===== config.mk =====
export PLATFORM = asap7
export DESIGN_NAME = pc_redirect_unit_flat
export DESIGN_NICKNAME = d
export VERILOG_FILES = /design/src/rtl/pc_redirect_unit_if.sv /design/src/rtl/pc_redirect_unit.sv /design/src/flat_wrapper.sv
export SDC_FILE = /design/constraint.sdc
export NUM_CORES = 1
export LEC_CHECK = 0
export BUFFER_PORTS_ARGS = -buffer_cell BUFx2_ASAP7_75t_R
export CORE_AREA = 1.5 1.5 9.9 14.2
export CORNER = WC
export CTS_CLUSTER_SIZE = 14
export DETAILED_ROUTE_END_ITERATION = 8
export DIE_AREA = 0 0 11.4 15.7
export GPL_ROUTABILITY_DRIVEN = 0
export PLACE_DENSITY_LB_ADDON = 0.3
export SETUP_SLACK_MARGIN = 40.0
export SLEW_MARGIN = 15
export SYNTH_ARGS = -nofsm -noshare
export SYNTH_HDL_FRONTEND = slang
export SYNTH_SLANG_ARGS = --single-unit

===== constraint.sdc =====
# times in ps, capacitances in fF
create_clock -name clk -period 1400 [get_ports clk]
set_input_delay 280 -clock clk [delete_from_list [all_inputs] [get_ports clk]]
set_output_delay 280 -clock clk [all_outputs]
set_load 1 [all_outputs]

===== src/rtl/pc_redirect_unit_if.sv =====
// Bundle between the EX stage / IF PC mux and pc_redirect_unit.
// master: EX/fetch side (drives EX flags, consumes redirect); slave: the unit.
interface pc_redirect_unit_if #(
   parameter int N = 32
);
   logic         stall_i;
   logic         ex_valid_i;
   logic         ex_branch_i;
   logic         ex_jump_i;
   logic [1:0]   br_type_i;
   logic         zero_i;
   logic         neg_i;
   logic [N-1:0] ex_pc_i;
   logic [N-1:0] ex_imm_i;
   logic         pc_selector;
   logic [N-1:0] jmp_pc;
   logic         flush_o;
   logic         busy_o;

   modport master (
      output stall_i, ex_valid_i, ex_branch_i, ex_jump_i,
      output br_type_i, zero_i, neg_i, ex_pc_i, ex_imm_i,
      input  pc_selector, jmp_pc, flush_o, busy_o
   );

   modport slave (
      input  stall_i, ex_valid_i, ex_branch_i, ex_jump_i,
      input  br_type_i, zero_i, neg_i, ex_pc_i, ex_imm_i,
      output pc_selector, jmp_pc, flush_o, busy_o
   );
endinterface


===== src/rtl/pc_redirect_unit.sv =====
// Resolves EX branches/jumps into a one-shot registered redirect plus flush.
// Ports: clk, rst_n (async low); bus (slave): EX flags/operands in, pc_selector/jmp_pc/flush_o/busy_o out.
module pc_redirect_unit #(
   parameter int N            = 32,
   parameter int FLUSH_CYCLES = 2
) (
   input logic              clk,
   input logic              rst_n,
   pc_redirect_unit_if.slave bus
);
   localparam int CW = (FLUSH_CYCLES > 1) ? $clog2(FLUSH_CYCLES) : 1;

   typedef enum logic [1:0] {
      IDLE     = 2'd0,
      REDIRECT = 2'd1,
      FLUSH    = 2'd2
   } state_t;

   state_t         state_q, state_d;
   logic [CW-1:0]  cnt_q, cnt_d;
   logic [N-1:0]   jmp_q, jmp_d;
   logic           sel_q, sel_d;
   logic           flush_q, flush_d;

   logic           cond;
   logic           take;
   logic [N-1:0]   br_tgt;
   logic [N-1:0]   tgt;

   always_comb begin
      cond = 1'b0;
      unique case (bus.br_type_i)
         2'b00: cond = bus.zero_i;
         2'b01: cond = ~bus.zero_i;
         2'b10: cond = bus.neg_i;
         2'b11: cond = ~bus.neg_i;
         default: cond = 1'b0;
      endcase
   end

   assign take = bus.ex_valid_i &
                 (bus.ex_jump_i | (bus.ex_branch_i & cond));

   // Word offset scaled to bytes; sum wraps naturally at N bits.
   assign br_tgt = bus.ex_pc_i + (bus.ex_imm_i << 2);

   always_comb begin
      tgt      = bus.ex_jump_i ? bus.ex_imm_i : br_tgt;
      tgt[1:0] = 2'b00;
   end

   always_comb begin
      state_d = state_q;
      cnt_d   = cnt_q;
      jmp_d   = jmp_q;
      sel_d   = sel_q;
      flush_d = flush_q;
      if (!bus.stall_i) begin
         unique case (state_q)
            IDLE: begin
               sel_d   = 1'b0;
               flush_d = 1'b0;
               if (take) begin
                  state_d = REDIRECT;
                  jmp_d   = tgt;
                  sel_d   = 1'b1;
                  flush_d = 1'b1;
               end
            end
            REDIRECT: begin
               sel_d = 1'b0;
               if (FLUSH_CYCLES == 1) begin
                  state_d = IDLE;
                  flush_d = 1'b0;
                  cnt_d   = '0;
               end else begin
                  state_d = FLUSH;
                  flush_d = 1'b1;
                  cnt_d   = CW'(FLUSH_CYCLES - 1);
               end
            end
            FLUSH: begin
               // EX holds wrong-path work here, so take is ignored.
               sel_d = 1'b0;
               cnt_d = cnt_q - CW'(1);
               if (cnt_q <= CW'(1)) begin
                  state_d = IDLE;
                  flush_d = 1'b0;
                  cnt_d   = '0;
               end else begin
                  flush_d = 1'b1;
               end
            end
            default: begin
               state_d = IDLE;
               sel_d   = 1'b0;
               flush_d = 1'b0;
               cnt_d   = '0;
            end
         endcase
      end
   end

   always_ff @(posedge clk or negedge rst_n) begin
      if (!rst_n) begin
         state_q <= IDLE;
         cnt_q   <= '0;
         jmp_q   <= '0;
         sel_q   <= 1'b0;
         flush_q <= 1'b0;
      end else begin
         state_q <= state_d;
         cnt_q   <= cnt_d;
         jmp_q   <= jmp_d;
         sel_q   <= sel_d;
         flush_q <= flush_d;
      end
   end

   assign bus.pc_selector = sel_q;
   assign bus.jmp_pc      = jmp_q;
   assign bus.flush_o     = flush_q;
   assign bus.busy_o      = (state_q != IDLE);
endmodule


===== src/flat_wrapper.sv =====
// flat-port wrapper written by rule: the top's interface ports become plain ports
module pc_redirect_unit_flat 
#(
   parameter int N            = 32,
   parameter int FLUSH_CYCLES = 2
)
  (clk, rst_n, bus_stall_i, bus_ex_valid_i, bus_ex_branch_i, bus_ex_jump_i, bus_br_type_i, bus_zero_i, bus_neg_i, bus_ex_pc_i, bus_ex_imm_i, bus_pc_selector, bus_jmp_pc, bus_flush_o, bus_busy_o);
  pc_redirect_unit_if #(.N(N)) bus_i ();
  input logic clk;
  input logic rst_n;
  input wire logic [$bits(bus_i.stall_i)-1:0] bus_stall_i;
  input wire logic [$bits(bus_i.ex_valid_i)-1:0] bus_ex_valid_i;
  input wire logic [$bits(bus_i.ex_branch_i)-1:0] bus_ex_branch_i;
  input wire logic [$bits(bus_i.ex_jump_i)-1:0] bus_ex_jump_i;
  input wire logic [$bits(bus_i.br_type_i)-1:0] bus_br_type_i;
  input wire logic [$bits(bus_i.zero_i)-1:0] bus_zero_i;
  input wire logic [$bits(bus_i.neg_i)-1:0] bus_neg_i;
  input wire logic [$bits(bus_i.ex_pc_i)-1:0] bus_ex_pc_i;
  input wire logic [$bits(bus_i.ex_imm_i)-1:0] bus_ex_imm_i;
  output wire logic [$bits(bus_i.pc_selector)-1:0] bus_pc_selector;
  output wire logic [$bits(bus_i.jmp_pc)-1:0] bus_jmp_pc;
  output wire logic [$bits(bus_i.flush_o)-1:0] bus_flush_o;
  output wire logic [$bits(bus_i.busy_o)-1:0] bus_busy_o;
  assign bus_i.stall_i = bus_stall_i;
  assign bus_i.ex_valid_i = bus_ex_valid_i;
  assign bus_i.ex_branch_i = bus_ex_branch_i;
  assign bus_i.ex_jump_i = bus_ex_jump_i;
  assign bus_i.br_type_i = bus_br_type_i;
  assign bus_i.zero_i = bus_zero_i;
  assign bus_i.neg_i = bus_neg_i;
  assign bus_i.ex_pc_i = bus_ex_pc_i;
  assign bus_i.ex_imm_i = bus_ex_imm_i;
  assign bus_pc_selector = bus_i.pc_selector;
  assign bus_jmp_pc = bus_i.jmp_pc;
  assign bus_flush_o = bus_i.flush_o;
  assign bus_busy_o = bus_i.busy_o;
  pc_redirect_unit #(.N(N), .FLUSH_CYCLES(FLUSH_CYCLES)) u_core (.clk(clk), .rst_n(rst_n), .bus(bus_i));
endmodule

==> After elaboration in Yosys (flattened, before gate mapping) <==
Index checks and enable logic that the tools add are counted.
{ "classes": {"addsub": 1, "n_eq_ne": 5, "muxes": 7, "n_bitwise": 6, "n_reduce_logical": 5} }
{ "op_table": {"columns": ["op", "n"], "rows": [
  ["$add 32x32->32", 1],
  ["$mux 32", 1],
  ["$eq 2x1->1 const B", 2],
  ["$eq 2x2->1 const B", 2],
  ["$logic_not 2->1", 2],
  ["$pmux 1 s4", 1],
  ["$pmux 2 s2", 1],
  ["$not 1->1", 3],
  ["$reduce_and 3->1", 1],
  ["$and 1x1->1", 2],
  ["$mux 1", 2],
  ["$mux 2", 1],
  ["$ne 2x1->1 const B", 1],
  ["$pmux 1 s2", 1],
  ["$reduce_and 2->1", 1],
  ["$reduce_bool 2->1", 1],
  ["$or 1x1->1", 1]
]} }
{ "word_totals": {"reg_bits": 34, "input_bits": 74, "out_inout_bits": 35, "elab_cells": 28} }

==> Depth between registers and ports, before layout <==
Gate-level depths: netlist of the first run.
{ "logic_depth": {"depth_word": 7, "depth_mapped": 11, "mapped_depth_nobuf": 10} }

==> Least setup slack after synthesis of the first run <==
Ideal clock, no wire load.
{ "synth_timing": {"kind": "input -> register", "from": "input bus_ex_imm_i[0]", "to": "register u_core.jmp_q[20], in the netlist u_core.bus.jmp_pc[20]", "t_arrival_ps": 698.3, "path_slack_ps": 668.5, "stages": 11, "n_path_buf": 1, "path_cell_list": "AND2x2 -> FAx1 -> INVx1 -> OA22x2 -> AO221x1 -> AND3x1 -> OA21x2 -> OA31x2 -> XNOR2x2 -> OA211x2 -> BUFx2"} }
{ "synth_between": {"elab_chain_cells": 2} }
{ "synth_lines": {"columns": ["item", "line", "rtl"], "rows": [
  ["start, declared", "flat_wrapper.sv:19", "input wire logic [$bits(bus_i.ex_imm_i)-1:0] bus_ex_imm_i;"],
  ["$add 32x32->32", "pc_redirect_unit.sv:45", "assign br_tgt = bus.ex_pc_i + (bus.ex_imm_i << 2);"],
  ["$mux 32", "pc_redirect_unit.sv:48", "tgt = bus.ex_jump_i ? bus.ex_imm_i : br_tgt;"],
  ["end signal, assigned", "pc_redirect_unit.sv:114", "jmp_q <= jmp_d;"],
  ["end, declared", "pc_redirect_unit.sv:21", "logic [N-1:0] jmp_q, jmp_d;"]
]} }
No other way between the ends.
A chain may end at the register's enable or synchronous reset.

==> Worst setup path in the final report of the first run <==
{ "layout_timing": {"from": "input bus_ex_imm_i[0]", "to": "register u_core.jmp_q[30], in the netlist u_core.bus.jmp_pc[30]"} }
The elaborated chain is that of the path after synthesis.

==> results of run 1 <==
## per-stage QoR
step,power [W],std cells
floorplan,0.0000848,535
global placement,0.0000999,704
detailed placement,0.000101,704
CTS,0.000115,712
global route,0.000119,712
finish,0.000115,712
## flip-flops by register name, indices dropped and copies added (netlist names)
register and cells:
u_core.bus.flush_o 1, u_core.bus.jmp_pc 30, u_core.bus.pc_selector 1, u_core.state_q 2
## cells by family (layout without fill, tap and decap cells)
logic type      Yosys count  in the layout  share of synthesized area (%)
xor+xnor                 55             55                           14.5
other cells               2             36                          0.142
fa+ha+maj                23             23                           5.01
buf+inv                  78            163                           7.37
flops                    34             34                           20.9
simple gates            149            149                           22.5
compound gates          160            160                           29.5
## how the worst max path moves through the flow
stage,startpoint,endpoint,cells after the start
3_5_place_dp,bus_ex_imm_i[0],u_core.bus.jmp_pc[30],11
4_1_cts,bus_ex_imm_i[0],u_core.bus.jmp_pc[30],11
2_1_floorplan,bus_ex_imm_i[0],u_core.bus.jmp_pc[20],11
6_report,bus_ex_imm_i[0],u_core.bus.jmp_pc[30],11
3_3_place_gp,bus_ex_imm_i[0],u_core.bus.jmp_pc[30],11
5_1_grt,bus_ex_imm_i[0],u_core.bus.jmp_pc[30],11
## critical path, delay by kind of cell
kind            cells  cell delay (ps)
fa+ha+maj           1               45
compound gates      4              216
buf+inv             2               57
simple gates        4              187
## synthesized netlist by cell type (4+ instances only)
master / instances / share of area, %
NAND2x1: 24 / 3.4
OA211x2: 22 / 4.2
INVx1: 50 / 3.5
AO22x1: 5 / 1.1
OA31x2: 5 / 1.8
BUFx2: 18 / 2.1
AND2x2: 49 / 6.9
OR4x1: 6 / 0.99
AND3x1: 24 / 3.4
OAI21x1: 9 / 1.7
XNOR2x1: 6 / 1.7
OA21x2: 27 / 4.5
BUFx3: 7 / 0.99
MAJx2: 22 / 4.7
XOR2x2: 27 / 7.0
AOI21x1: 17 / 3.2
OR2x2: 10 / 1.4
OR3x1: 17 / 2.4
XNOR2x2: 18 / 4.7
AO221x1: 12 / 2.8
AO21x1: 51 / 7.2
XOR2x1: 4 / 1.1
DFFASRHQNx1: 34 / 21
## layout make-up
class | count | area share (%)
Timing Repair Buffer | 105 | 10.6
Tap cell | 92 | 3.73
Sequential cell | 34 | 17.9
Tie cell | 36 | 2.19
Inverter | 50 | 3.06
Clock buffer | 5 | 0.710
Multi-Input combinational cell | 387 | 61.4
Clock inverter | 3 | 0.345
## power by group
part           leakage [nW]  switching [W]  internal, W
clock network          12.1     0.00000871   0.00000590
registers              83.9     0.00000279    0.0000322
logic                   603      0.0000301    0.0000343
## per-layer routing
layer | track usage, % | wire length [um]
M2 | 17.0 | 447
M3 | 23.6 | 819
M4 | 2.25 | 110
M5 | 3.77 | 87
M6 | 0 | 0
M7 | 0 | 0
==> metrics.md, run 1 <==
| Metric | Value |
|---|---|
| Status | `finished, final reports clean` |
| Max Freq | `~1.4 GHz` |
| Worst R2R Path Depth | `6` |
| Chip height | `15.7 um` |
| Seq/Total Area, Yosys | `20.9%` |
| Largest incremental delay on the critical path | `74 ps` |
| Setup slack at placement | `602 ps` |
| Hold path start | `u_core.bus.jmp_pc[6]` |
| I/O pin cnt | `109` |
| Hold Violations, Final | `0` |
| Fillers | `601` |
| Leak | `700 nW` |
| TritonCTS Sinks | `34` |
| Gr ovfl total | `0` |
| Via Count | `5,001` |
| Total negative slack | `0 ps` |
| Worst setup margin | `688 ps` |
| Antenna diode count | `0` |
| HPWL after DPL | `between 1000 and 1500 um` |
| Slew Limit Fails | `0` |
| CTS tree | `done` |
| Largest net degree at the start of global routing | `37` |
| # H-tree levels | `2` |
| Crit end category | `flop` |
| Number of hold buffers added after CTS | `0` |
| Die extent in x | `11.4 um` |
| Cells on Worst Hold Path | `1` |
| Initial Util | `around three fifths` |
| Area Growth Syn to Fin | `16.6%` |
| WL final | `between 1000 and 1500 um` |
| Post-layout instance area | `slightly above 70 sq um` |
| Mapped Cells | `~500` |
| WHS | `approximately 86 ps` |
| Period utilisation layout | `50.8%` |
| Asr flop ratio synth | `100%` |
| Number of max-cap violations | `0` |
| Tot GR Track Use | `9.76%` |
| Drt pass-1 iters | `4` |
| Final setup fails | `0` |
| Most frequent cells in the layout | `BUFx2, AO21x1, INVx1, AND2x2` |
| Layout cell share with drive strength beyond 1 | `49.2%` |
| Cell Rows | `46` |
| Crit path kind | `in2reg` |
| Clock skew | `approximately 4.4 ps` |
| Drt wl/cell | `2.06 um` |
| Critical path cell sequence | `BUFx2 > AND2x2 > FAx1 > INVx1 > OA22x2 > AO221x1 > AND3x1 > OA21x2 > OA211x2 > OR5x1 > AND3x1` |
| Sequential cell area | `~13 sq um` |
| Synth unique cells | `44` |
| Worst endpoint required time | `1475 ps` |
| Slew at the pin closest to its max-slew limit | `234 ps` |
| First-pass GRT wire length | `2320 um` |
| Worst hold-check path type | `reg2reg` |
| Cts bufs inserted | `5` |
| Main synth FF type | `DFFASRHQNx1` |
| Most common cell after layout, fill and taps aside | `BUFx2` |
| Internal reg-to-reg setup slack | `913 ps` |
| Vias in the first global route | `slightly below 5,000` |
| Synthesized flop and latch total | `34` |
| Worst-path clk slew | `35 ps` |
| PD cells | `1590 nW/um^2` |
| Nets | `694` |
| Deepest clock path buffer count | `2` |
| Core area | `104 sq um` |
| Layout Utilization | `69.2%` |
| Hold Path Sink | `u_core.bus.jmp_pc[6]` |
| Vias/cell | `7.02` |
| Detailed-route DRC error count | `0` |
| VDD IR max | `617 uV` |
| Post-Syn Area per Cell | `0.123 sq um` |
| Clock tree root driver cell | `BUFx4` |
| CP max-delay cell | `OR5x1` |
| Die Area | `179 sq um` |
| Crit path max fanout | `5` |
| FF-to-FF End | `u_core.bus.jmp_pc[29]` |
| Post-CTS setup buffers | `0` |
| RSZ-0062 raised after global routing | `no` |
| Period minus WS final | `about 700 ps` |
| Iteration-0 DRC count of the detailed router | `75` |
| ANT nets after route | `0` |
| Slew margin rel. | `27.0%` |
| Critical Path AT | `787 ps` |
| R2r startpoint | `u_core.state_q[0]` |
| Post-CTS sizing | `0` |
| PortBufs | `104` |
| Netlist Area Pre-Place | `61.7 sq um` |
| Multi-input gate area in the final layout | `~44 sq um` |
| Critical Path Source Type | `input port` |
| Yosys warning count | `1` |
| Most used cell, CP | `AND3x1` |
| Skew-Pair Late Insertion Delay | `around 80 ps` |
| Area after DPL | `71.2 sq um` |
No activity file was read; power rests on OpenSTA's default activity.
==> run 2, diff against run 1 <==
--- a/config.mk
+++ b/config.mk
@@ -6,11 +6,11 @@
 export NUM_CORES = 1
 export LEC_CHECK = 0
 export BUFFER_PORTS_ARGS = -buffer_cell BUFx2_ASAP7_75t_R
-export CORE_AREA = 1.5 1.5 9.9 14.2
+export CORE_AREA = 1.5 1.5 10.6 15.3
 export CORNER = WC
 export CTS_CLUSTER_SIZE = 14
 export DETAILED_ROUTE_END_ITERATION = 8
-export DIE_AREA = 0 0 11.4 15.7
+export DIE_AREA = 0 0 12.1 16.8
 export GPL_ROUTABILITY_DRIVEN = 0
 export PLACE_DENSITY_LB_ADDON = 0.3
 export SETUP_SLACK_MARGIN = 40.0
==> constraint.sdc (replaced) <==
# times in ps, capacitances in fF
create_clock -name clk -period 620 [get_ports clk]
set_input_delay 124 -clock clk [delete_from_list [all_inputs] [get_ports clk]]
set_output_delay 124 -clock clk [all_outputs]
set_load 1 [all_outputs]
==> metrics.md, run 2 (synthesis gave the netlist of run 1 again) <==
| Metric | Value |
|---|---|
| Slew at the pin closest to its max-slew limit | `242 ps (+8.02 ps)` |
| Post-CTS setup buffers | `0 (unchanged)` |
| Cells on Worst Hold Path | `2 (+1)` |
| Crit path max fanout | `2 (-3)` |
| Antenna diode count | `0 (unchanged)` |
| Number of max-cap violations | `0 (unchanged)` |
| Most common cell after layout, fill and taps aside | `BUFx2` |
| Worst R2R Path Depth | `4 (-2)` |
| Leak | `716 nW (+2.3%)` |
| Hold path start | `bus_stall_i` |
| Fillers | `739 (+23%)` |
| Cts bufs inserted | `5 (unchanged)` |
| Max FFs per register | `30 (unchanged)` |
| HPWL after DPL | `1230 um (+0.93%)` |
| CTS tree | `done` |
| Critical Path Source Type | `input port` |
| Crit path kind | `in2reg` |
| # placed instances | `720 (+2.3%)` |
| Clock skew | `4.67 ps (+0.249 ps)` |
| RSZ-0062 raised after global routing | `no` |
| Clock tree root driver cell | `BUFx4` |
| Layout cell share with drive strength beyond 1 | `49.8% (+0.65 points)` |
| Net Sw Power | `0.0000912 W (+120%)` |
| Drt wl/cell | `2.05 um (-0.46%)` |
| VDD IR max | `1210 uV (+96%)` |
| Internal reg-to-reg setup slack | `161 ps (-751 ps)` |
| Clock power frac | `15.0% (+2.3 points)` |
| ANT nets after route | `0 (unchanged)` |
| Slew margin rel. | `24.5% (-2.5 points)` |
| Worst hold-check path type | `in2reg` |
| Die Area | `203 sq um (+14%)` |
| WL final | `1490 um (+1.8%)` |
| Setup slack at placement | `-1.12 ps (-603 ps)` |
| I/O pin cnt | `109 (unchanged)` |
| Gr ovfl total | `0 (unchanged)` |
| Worst-path clk slew | `32 ps (-3 ps)` |
| # H-tree levels | `2 (unchanged)` |
| Status | `finished, final reports clean` |
| Period minus WS final | `535 ps` |
| Initial Util | `50.4% (-9.0 points)` |
| Switch share | `34.5% (-1.8 points)` |
| Final setup fails | `0 (unchanged)` |
| Number of hold buffers added after CTS | `0 (unchanged)` |
| Hold Path Sink | `u_core.state_q[0]` |
| Fin cells | `728 (+2.2%)` |
| Largest net degree at the start of global routing | `35 (-5.4%)` |
| Cell Rows | `50 (+8.7%)` |
| FF-to-FF End | `u_core.bus.jmp_pc[22]` |
| TritonCTS Sinks | `34 (unchanged)` |
| Hold Violations, Final | `0 (unchanged)` |
| Chip height | `16.8 um (+7.0%)` |
| R2r startpoint | `u_core.state_q[1]` |
| Nets | `702 (+1.2%)` |
| Vias/cell | `6.97 (-0.83%)` |
| P_int | `0.000173 W (+140%)` |
| Core area | `122 sq um (+18%)` |
| Post-CTS sizing | `0 (unchanged)` |
| Skew-Pair Late Insertion Delay | `80 ps (about the same)` |
| Worst endpoint required time | `673 ps (-802 ps)` |
| Iteration-0 DRC count of the detailed router | `81 (+8.0%)` |
| Via Count | `5,071 (+1.4%)` |
| Worst setup margin | `85.3 ps (-603 ps)` |
| Slew Limit Fails | `0 (unchanged)` |
| Die extent in x | `12.1 um (+6.1%)` |
| Max Freq | `about 1.9 GHz` |
| PortBufs | `104 (unchanged)` |
| Combinational share of power | `55.2% (-1.5 points)` |
| Deepest clock path buffer count | `2 (unchanged)` |
| Period utilisation layout | `a little under nine tenths` |
| Drt pass-1 iters | `4 (unchanged)` |
| Critical Path AT | `588 ps (-199 ps)` |
| Detailed-route DRC error count | `0 (unchanged)` |
| Most frequent cells in the layout | `BUFx2, AO21x1, INVx1, AND2x2` |
| PD cells | `3630 nW/um^2 (+130%)` |
| Crit end category | `flop` |
| Seq pwr share | `29.8% (-0.8 points)` |
| Area Growth Syn to Fin | `18.4%` |
| Vias in the first global route | `4,872 (-0.69%)` |
| Tot GR Track Use | `8.69% (-1.1 points)` |
| First-pass GRT wire length | `2340 um (+0.65%)` |
[run 2: changes by cell type in the layout (fill, tap and decap cells not counted), sizes merged]
| cell | before | now |
|---|---|---|
| BUF | 110 | 121 |
| INV | 53 | 50 |
[run 2: worst max path at each step]
stage                       endpoint       startpoint  slack [ps]
3_5_place_dp   u_core.bus.jmp_pc[16]  bus_ex_imm_i[0]          -1
4_1_cts        u_core.bus.jmp_pc[16]  bus_ex_imm_i[0]          87
3_3_place_gp   u_core.bus.jmp_pc[16]  bus_ex_imm_i[0]           6
6_report       u_core.bus.jmp_pc[16]  bus_ex_imm_i[0]          85
5_1_grt        u_core.bus.jmp_pc[16]  bus_ex_imm_i[0]          72
2_1_floorplan  u_core.bus.jmp_pc[20]  bus_ex_imm_i[0]          44
[run 2: power groups by stage]
stage | clock network (W) | logic (W) | registers, W
2_1_floorplan | 0 | 0.000111 | 0.0000795
3_3_place_gp | 0 | 0.000145 | 0.0000800
3_5_place_dp | 0 | 0.000147 | 0.0000804
4_1_cts | 0.0000400 | 0.000147 | 0.0000791
5_1_grt | 0.0000417 | 0.000154 | 0.0000798
6_report | 0.0000398 | 0.000146 | 0.0000789
[run 2: critical path, cell delays in order]
cell and delay, ps:
BUFx2 25, AND2x2 36, FAx1 45, INVx1 28, OA22x2 45, AO221x1 53
BUFx2 36, AND4x1 31, OA21x2 44, AO21x1 38, XOR2x2 51, OA21x2 29
[run 2: final cells by class]
type / count / area [sq um] / area share, %
inverter: 50 / 2.20 / 3.02
tie: 36 / 1.57 / 2.16
sequential: 34 / 12.9 / 17.7
tap: 100 / 2.92 / 3.99
multi-input combinational: 387 / 44.2 / 60.5
clock buffer: 8 / 0.962 / 1.32
timing repair buffer: 113 / 8.31 / 11.4
[run 2: per-layer routing]
| metal | global-route usage, % | routed length, um | vias to the layer above |
|---|---|---|---|
| M7 | 0 | 0 | - |
| M6 | 0 | 0 | 0 |
| M5 | 3.97 | 98 | 0 |
| M4 | 1.80 | 120 | 73 |
| M3 | 19.1 | 776 | 286 |
| M2 | 17.0 | 494 | 2760 |
| M1 | - | - | 1952 |
[run 2: metrics by stage]
step	hold WS (ps)	utilization [%]	TNS [ps]	power, W	instance area [sq um]
final	80.1	59.6	0	0.000265	73.0
after global routing	78.9	59.6	0	0.000275	73.0
after CTS	78.2	59.6	0	0.000266	73.0
after detailed placement	84.5	58.8	-1.12	0.000227	72.1
after global placement	84.0	58.8	0	0.000225	72.1
after floorplan	80.7	-	0	0.000191	63.2
==> run 3, diff against run 2 <==
--- a/config.mk
+++ b/config.mk
@@ -6,11 +6,12 @@
 export NUM_CORES = 1
 export LEC_CHECK = 0
 export BUFFER_PORTS_ARGS = -buffer_cell BUFx2_ASAP7_75t_R
-export CORE_AREA = 1.5 1.5 10.6 15.3
+export CORE_AREA = 1.5 1.5 10.5 15.2
 export CORNER = WC
+export CTS_BUF_LIST = BUFx4_ASAP7_75t_R
 export CTS_CLUSTER_SIZE = 14
 export DETAILED_ROUTE_END_ITERATION = 8
-export DIE_AREA = 0 0 12.1 16.8
+export DIE_AREA = 0 0 12 16.7
 export GPL_ROUTABILITY_DRIVEN = 0
 export PLACE_DENSITY_LB_ADDON = 0.3
 export SETUP_SLACK_MARGIN = 40.0
==> metrics.md, run 3 (synthesis gave the netlist of run 1 again) <==
| Metric | Value |
|---|---|
| Status | `finished, final reports clean` |
| Max Freq | `1.87 GHz (+0.17%)` |
| Detailed-route DRC error count | `0 (unchanged)` |
| Deepest clock path buffer count | `2 (unchanged)` |
| Largest net degree at the start of global routing | `35 (unchanged)` |
| R2r startpoint | `u_core.state_q[1]` |
| Worst-path clk slew | `35 ps (+3 ps)` |
| Switch share | `36.2% (+1.7 points)` |
| Clock tree root driver cell | `BUFx4` |
| Max FFs per register | `30 (unchanged)` |
| Post-CTS setup buffers | `0 (unchanged)` |
| TritonCTS Sinks | `34 (unchanged)` |
| Worst R2R Path Depth | `5 (+1)` |
| Crit path kind | `in2reg` |
| Worst endpoint required time | `671 ps (-2 ps)` |
| Number of hold buffers added after CTS | `0 (unchanged)` |
| Drt wl/cell | `2.00 um (-2.3%)` |
| Layout cell share with drive strength beyond 1 | `49.8% (-0.080 points)` |
| Clock power frac | `12.7% (-2.3 points)` |
| Hold path start | `bus_stall_i` |
| Fin cells | `727 (-0.14%)` |
| Core area | `121 sq um (-1.2%)` |
| Post-CTS sizing | `0 (unchanged)` |
| First-pass GRT wire length | `2310 um (-1.5%)` |
| Gr ovfl total | `0 (unchanged)` |
| ANT nets after route | `0 (unchanged)` |
| Die extent in x | `12 um (-0.83%)` |
| Cts bufs inserted | `5 (unchanged)` |
| Final setup fails | `0 (unchanged)` |
| Vias in the first global route | `4,773 (-2.0%)` |
| Clock skew | `4.81 ps (+0.135 ps)` |
| Period minus WS final | `534 ps (-0.929 ps)` |
| Net Sw Power | `0.0000933 W (+2.2%)` |
| Total negative slack | `0 ps (unchanged)` |
| Nets | `701 (-0.14%)` |
| Critical Path AT | `585 ps (-3 ps)` |
| Drt pass-1 iters | `4 (unchanged)` |
| Seq pwr share | `30.5% (+0.7 points)` |
| Tot GR Track Use | `8.56% (-0.12 points)` |
| Slew at the pin closest to its max-slew limit | `233 ps (-8.54 ps)` |
| Hold Path Sink | `u_core.bus.pc_selector` |
| Total power | `0.000258 W (-2.6%)` |
| Worst setup margin | `86.2 ps (+0.929 ps)` |
| Slew margin rel. | `27.2% (+2.7 points)` |
| Crit end category | `flop` |
| HPWL after DPL | `1230 um (-0.54%)` |
| Slew Limit Fails | `0 (unchanged)` |
| Leak | `711 nW (-0.65%)` |
| Area Growth Syn to Fin | `17.9%` |
| PortBufs | `104 (unchanged)` |
| GRT M3 Usage | `18.8% (-0.36 points)` |
| PD cells | `3550 nW/um^2 (-2.2%)` |
| Critical Path Source Type | `input port` |
| Vias/cell | `7.00 (+0.47%)` |
| P_int | `0.000164 W (-5.2%)` |
| M4 Use GR | `1.54% (-0.27 points)` |
| # H-tree levels | `2 (unchanged)` |
| FF-to-FF End | `u_core.bus.jmp_pc[9]` |
| Setup slack at placement | `7.30 ps (+8.42 ps)` |
| Crit path max fanout | `4 (+2)` |
| Chip height | `16.7 um (-0.60%)` |
| Number of max-cap violations | `0 (unchanged)` |
| Most common cell after layout, fill and taps aside | `BUFx2` |
| Global route hottest layer | `M3` |
| Die Area | `200 sq um (-1.4%)` |
| Cell Rows | `50 (unchanged)` |
| Period utilisation layout | `86.1% (-0.15 points)` |
| RSZ-0062 raised after global routing | `no` |
| Internal reg-to-reg setup slack | `171 ps (+10 ps)` |
| WL final | `1460 um (-2.4%)` |
| I/O pin cnt | `109 (unchanged)` |
| Worst hold-check path type | `in2reg` |
| Skew-Pair Late Insertion Delay | `81 ps (about the same)` |
| M2 Use GR | `17.5% (+0.54 points)` |
| Antenna diode count | `0 (unchanged)` |
| Cells on Worst Hold Path | `2 (unchanged)` |
| Initial Util | `51.0% (+0.61 points)` |
| # placed instances | `719 (-0.14%)` |
| VDD IR max | `1040 uV (-14%)` |
| Crit. Startpoint | `bus_ex_imm_i[0]` |
| Combinational share of power | `56.8% (+1.6 points)` |
| Hold Violations, Final | `0 (unchanged)` |
| Most frequent cells in the layout | `BUFx2, AO21x1, INVx1, AND2x2` |
| Iteration-0 DRC count of the detailed router | `145 (+79%)` |
| CTS tree | `done` |
| Via Count | `5,088 (+0.34%)` |
## run 3: cell types whose count changed in the layout (fill, tap and decap cells not counted), sizes merged
cell  change
INV       +3
BUF       -4
## run 3: metal layers
metal / wire length (um) / up-vias
M1: - / 1948
M7: 0 / -
M4: 129 / 68
M6: 0 / 0
M2: 494 / 2748
M3: 746 / 324
M5: 86 / 0
## run 3: critical path, cell delays in order
cell and delay, ps:
BUFx2 28, AND2x2 39, FAx1 41, INVx1 27
OA22x2 45, AO221x1 55, AND3x1 41, OA21x2 45
OR4x1 68, AND5x1 48, AOI211x1 20
## run 3: cell type report
cell class                 instances  area, sq um
fill                             726         48.3
tap                              100         2.92
tie                               36         1.57
sequential                        34         12.9
clock inverter                     3        0.248
inverter                          50         2.20
clock buffer                       5        0.510
timing repair buffer             112         8.22
multi-input combinational        387         44.2
## run 3: power groups by stage
stage	clock network [W]	logic, W	registers, W
after global placement	0	0.000145	0.0000801
after detailed placement	0	0.000147	0.0000803
after global routing	0.0000344	0.000154	0.0000797
after CTS	0.0000327	0.000147	0.0000789
after floorplan	0	0.000111	0.0000795
final	0.0000327	0.000146	0.0000788
## run 3: through the flow
| step | cell area (sq um) | utilization, % | hold WS [ps] |
|---|---|---|---|
| global route | 72.7 | 60.1 | 75.8 |
| finish | 72.7 | 60.1 | 76.9 |
| CTS | 72.7 | 60.1 | 76.1 |
| detailed placement | 72.0 | 59.5 | 85.6 |
| global placement | 72.0 | 59.5 | 84.0 |
| floorplan | 63.2 | - | 80.7 |
## run 3: how the worst max path moves through the flow
| stage | cells after the start | endpoint | slack [ps] |
|---|---|---|---|
| global route | 11 | u_core.bus.jmp_pc[30] | 82 |
| detailed placement | 11 | u_core.bus.jmp_pc[24] | 7 |
| floorplan | 11 | u_core.bus.jmp_pc[20] | 44 |
| global placement | 11 | u_core.bus.jmp_pc[24] | 10 |
| finish | 11 | u_core.bus.jmp_pc[24] | 86 |
| CTS | 11 | u_core.bus.jmp_pc[24] | 95 |
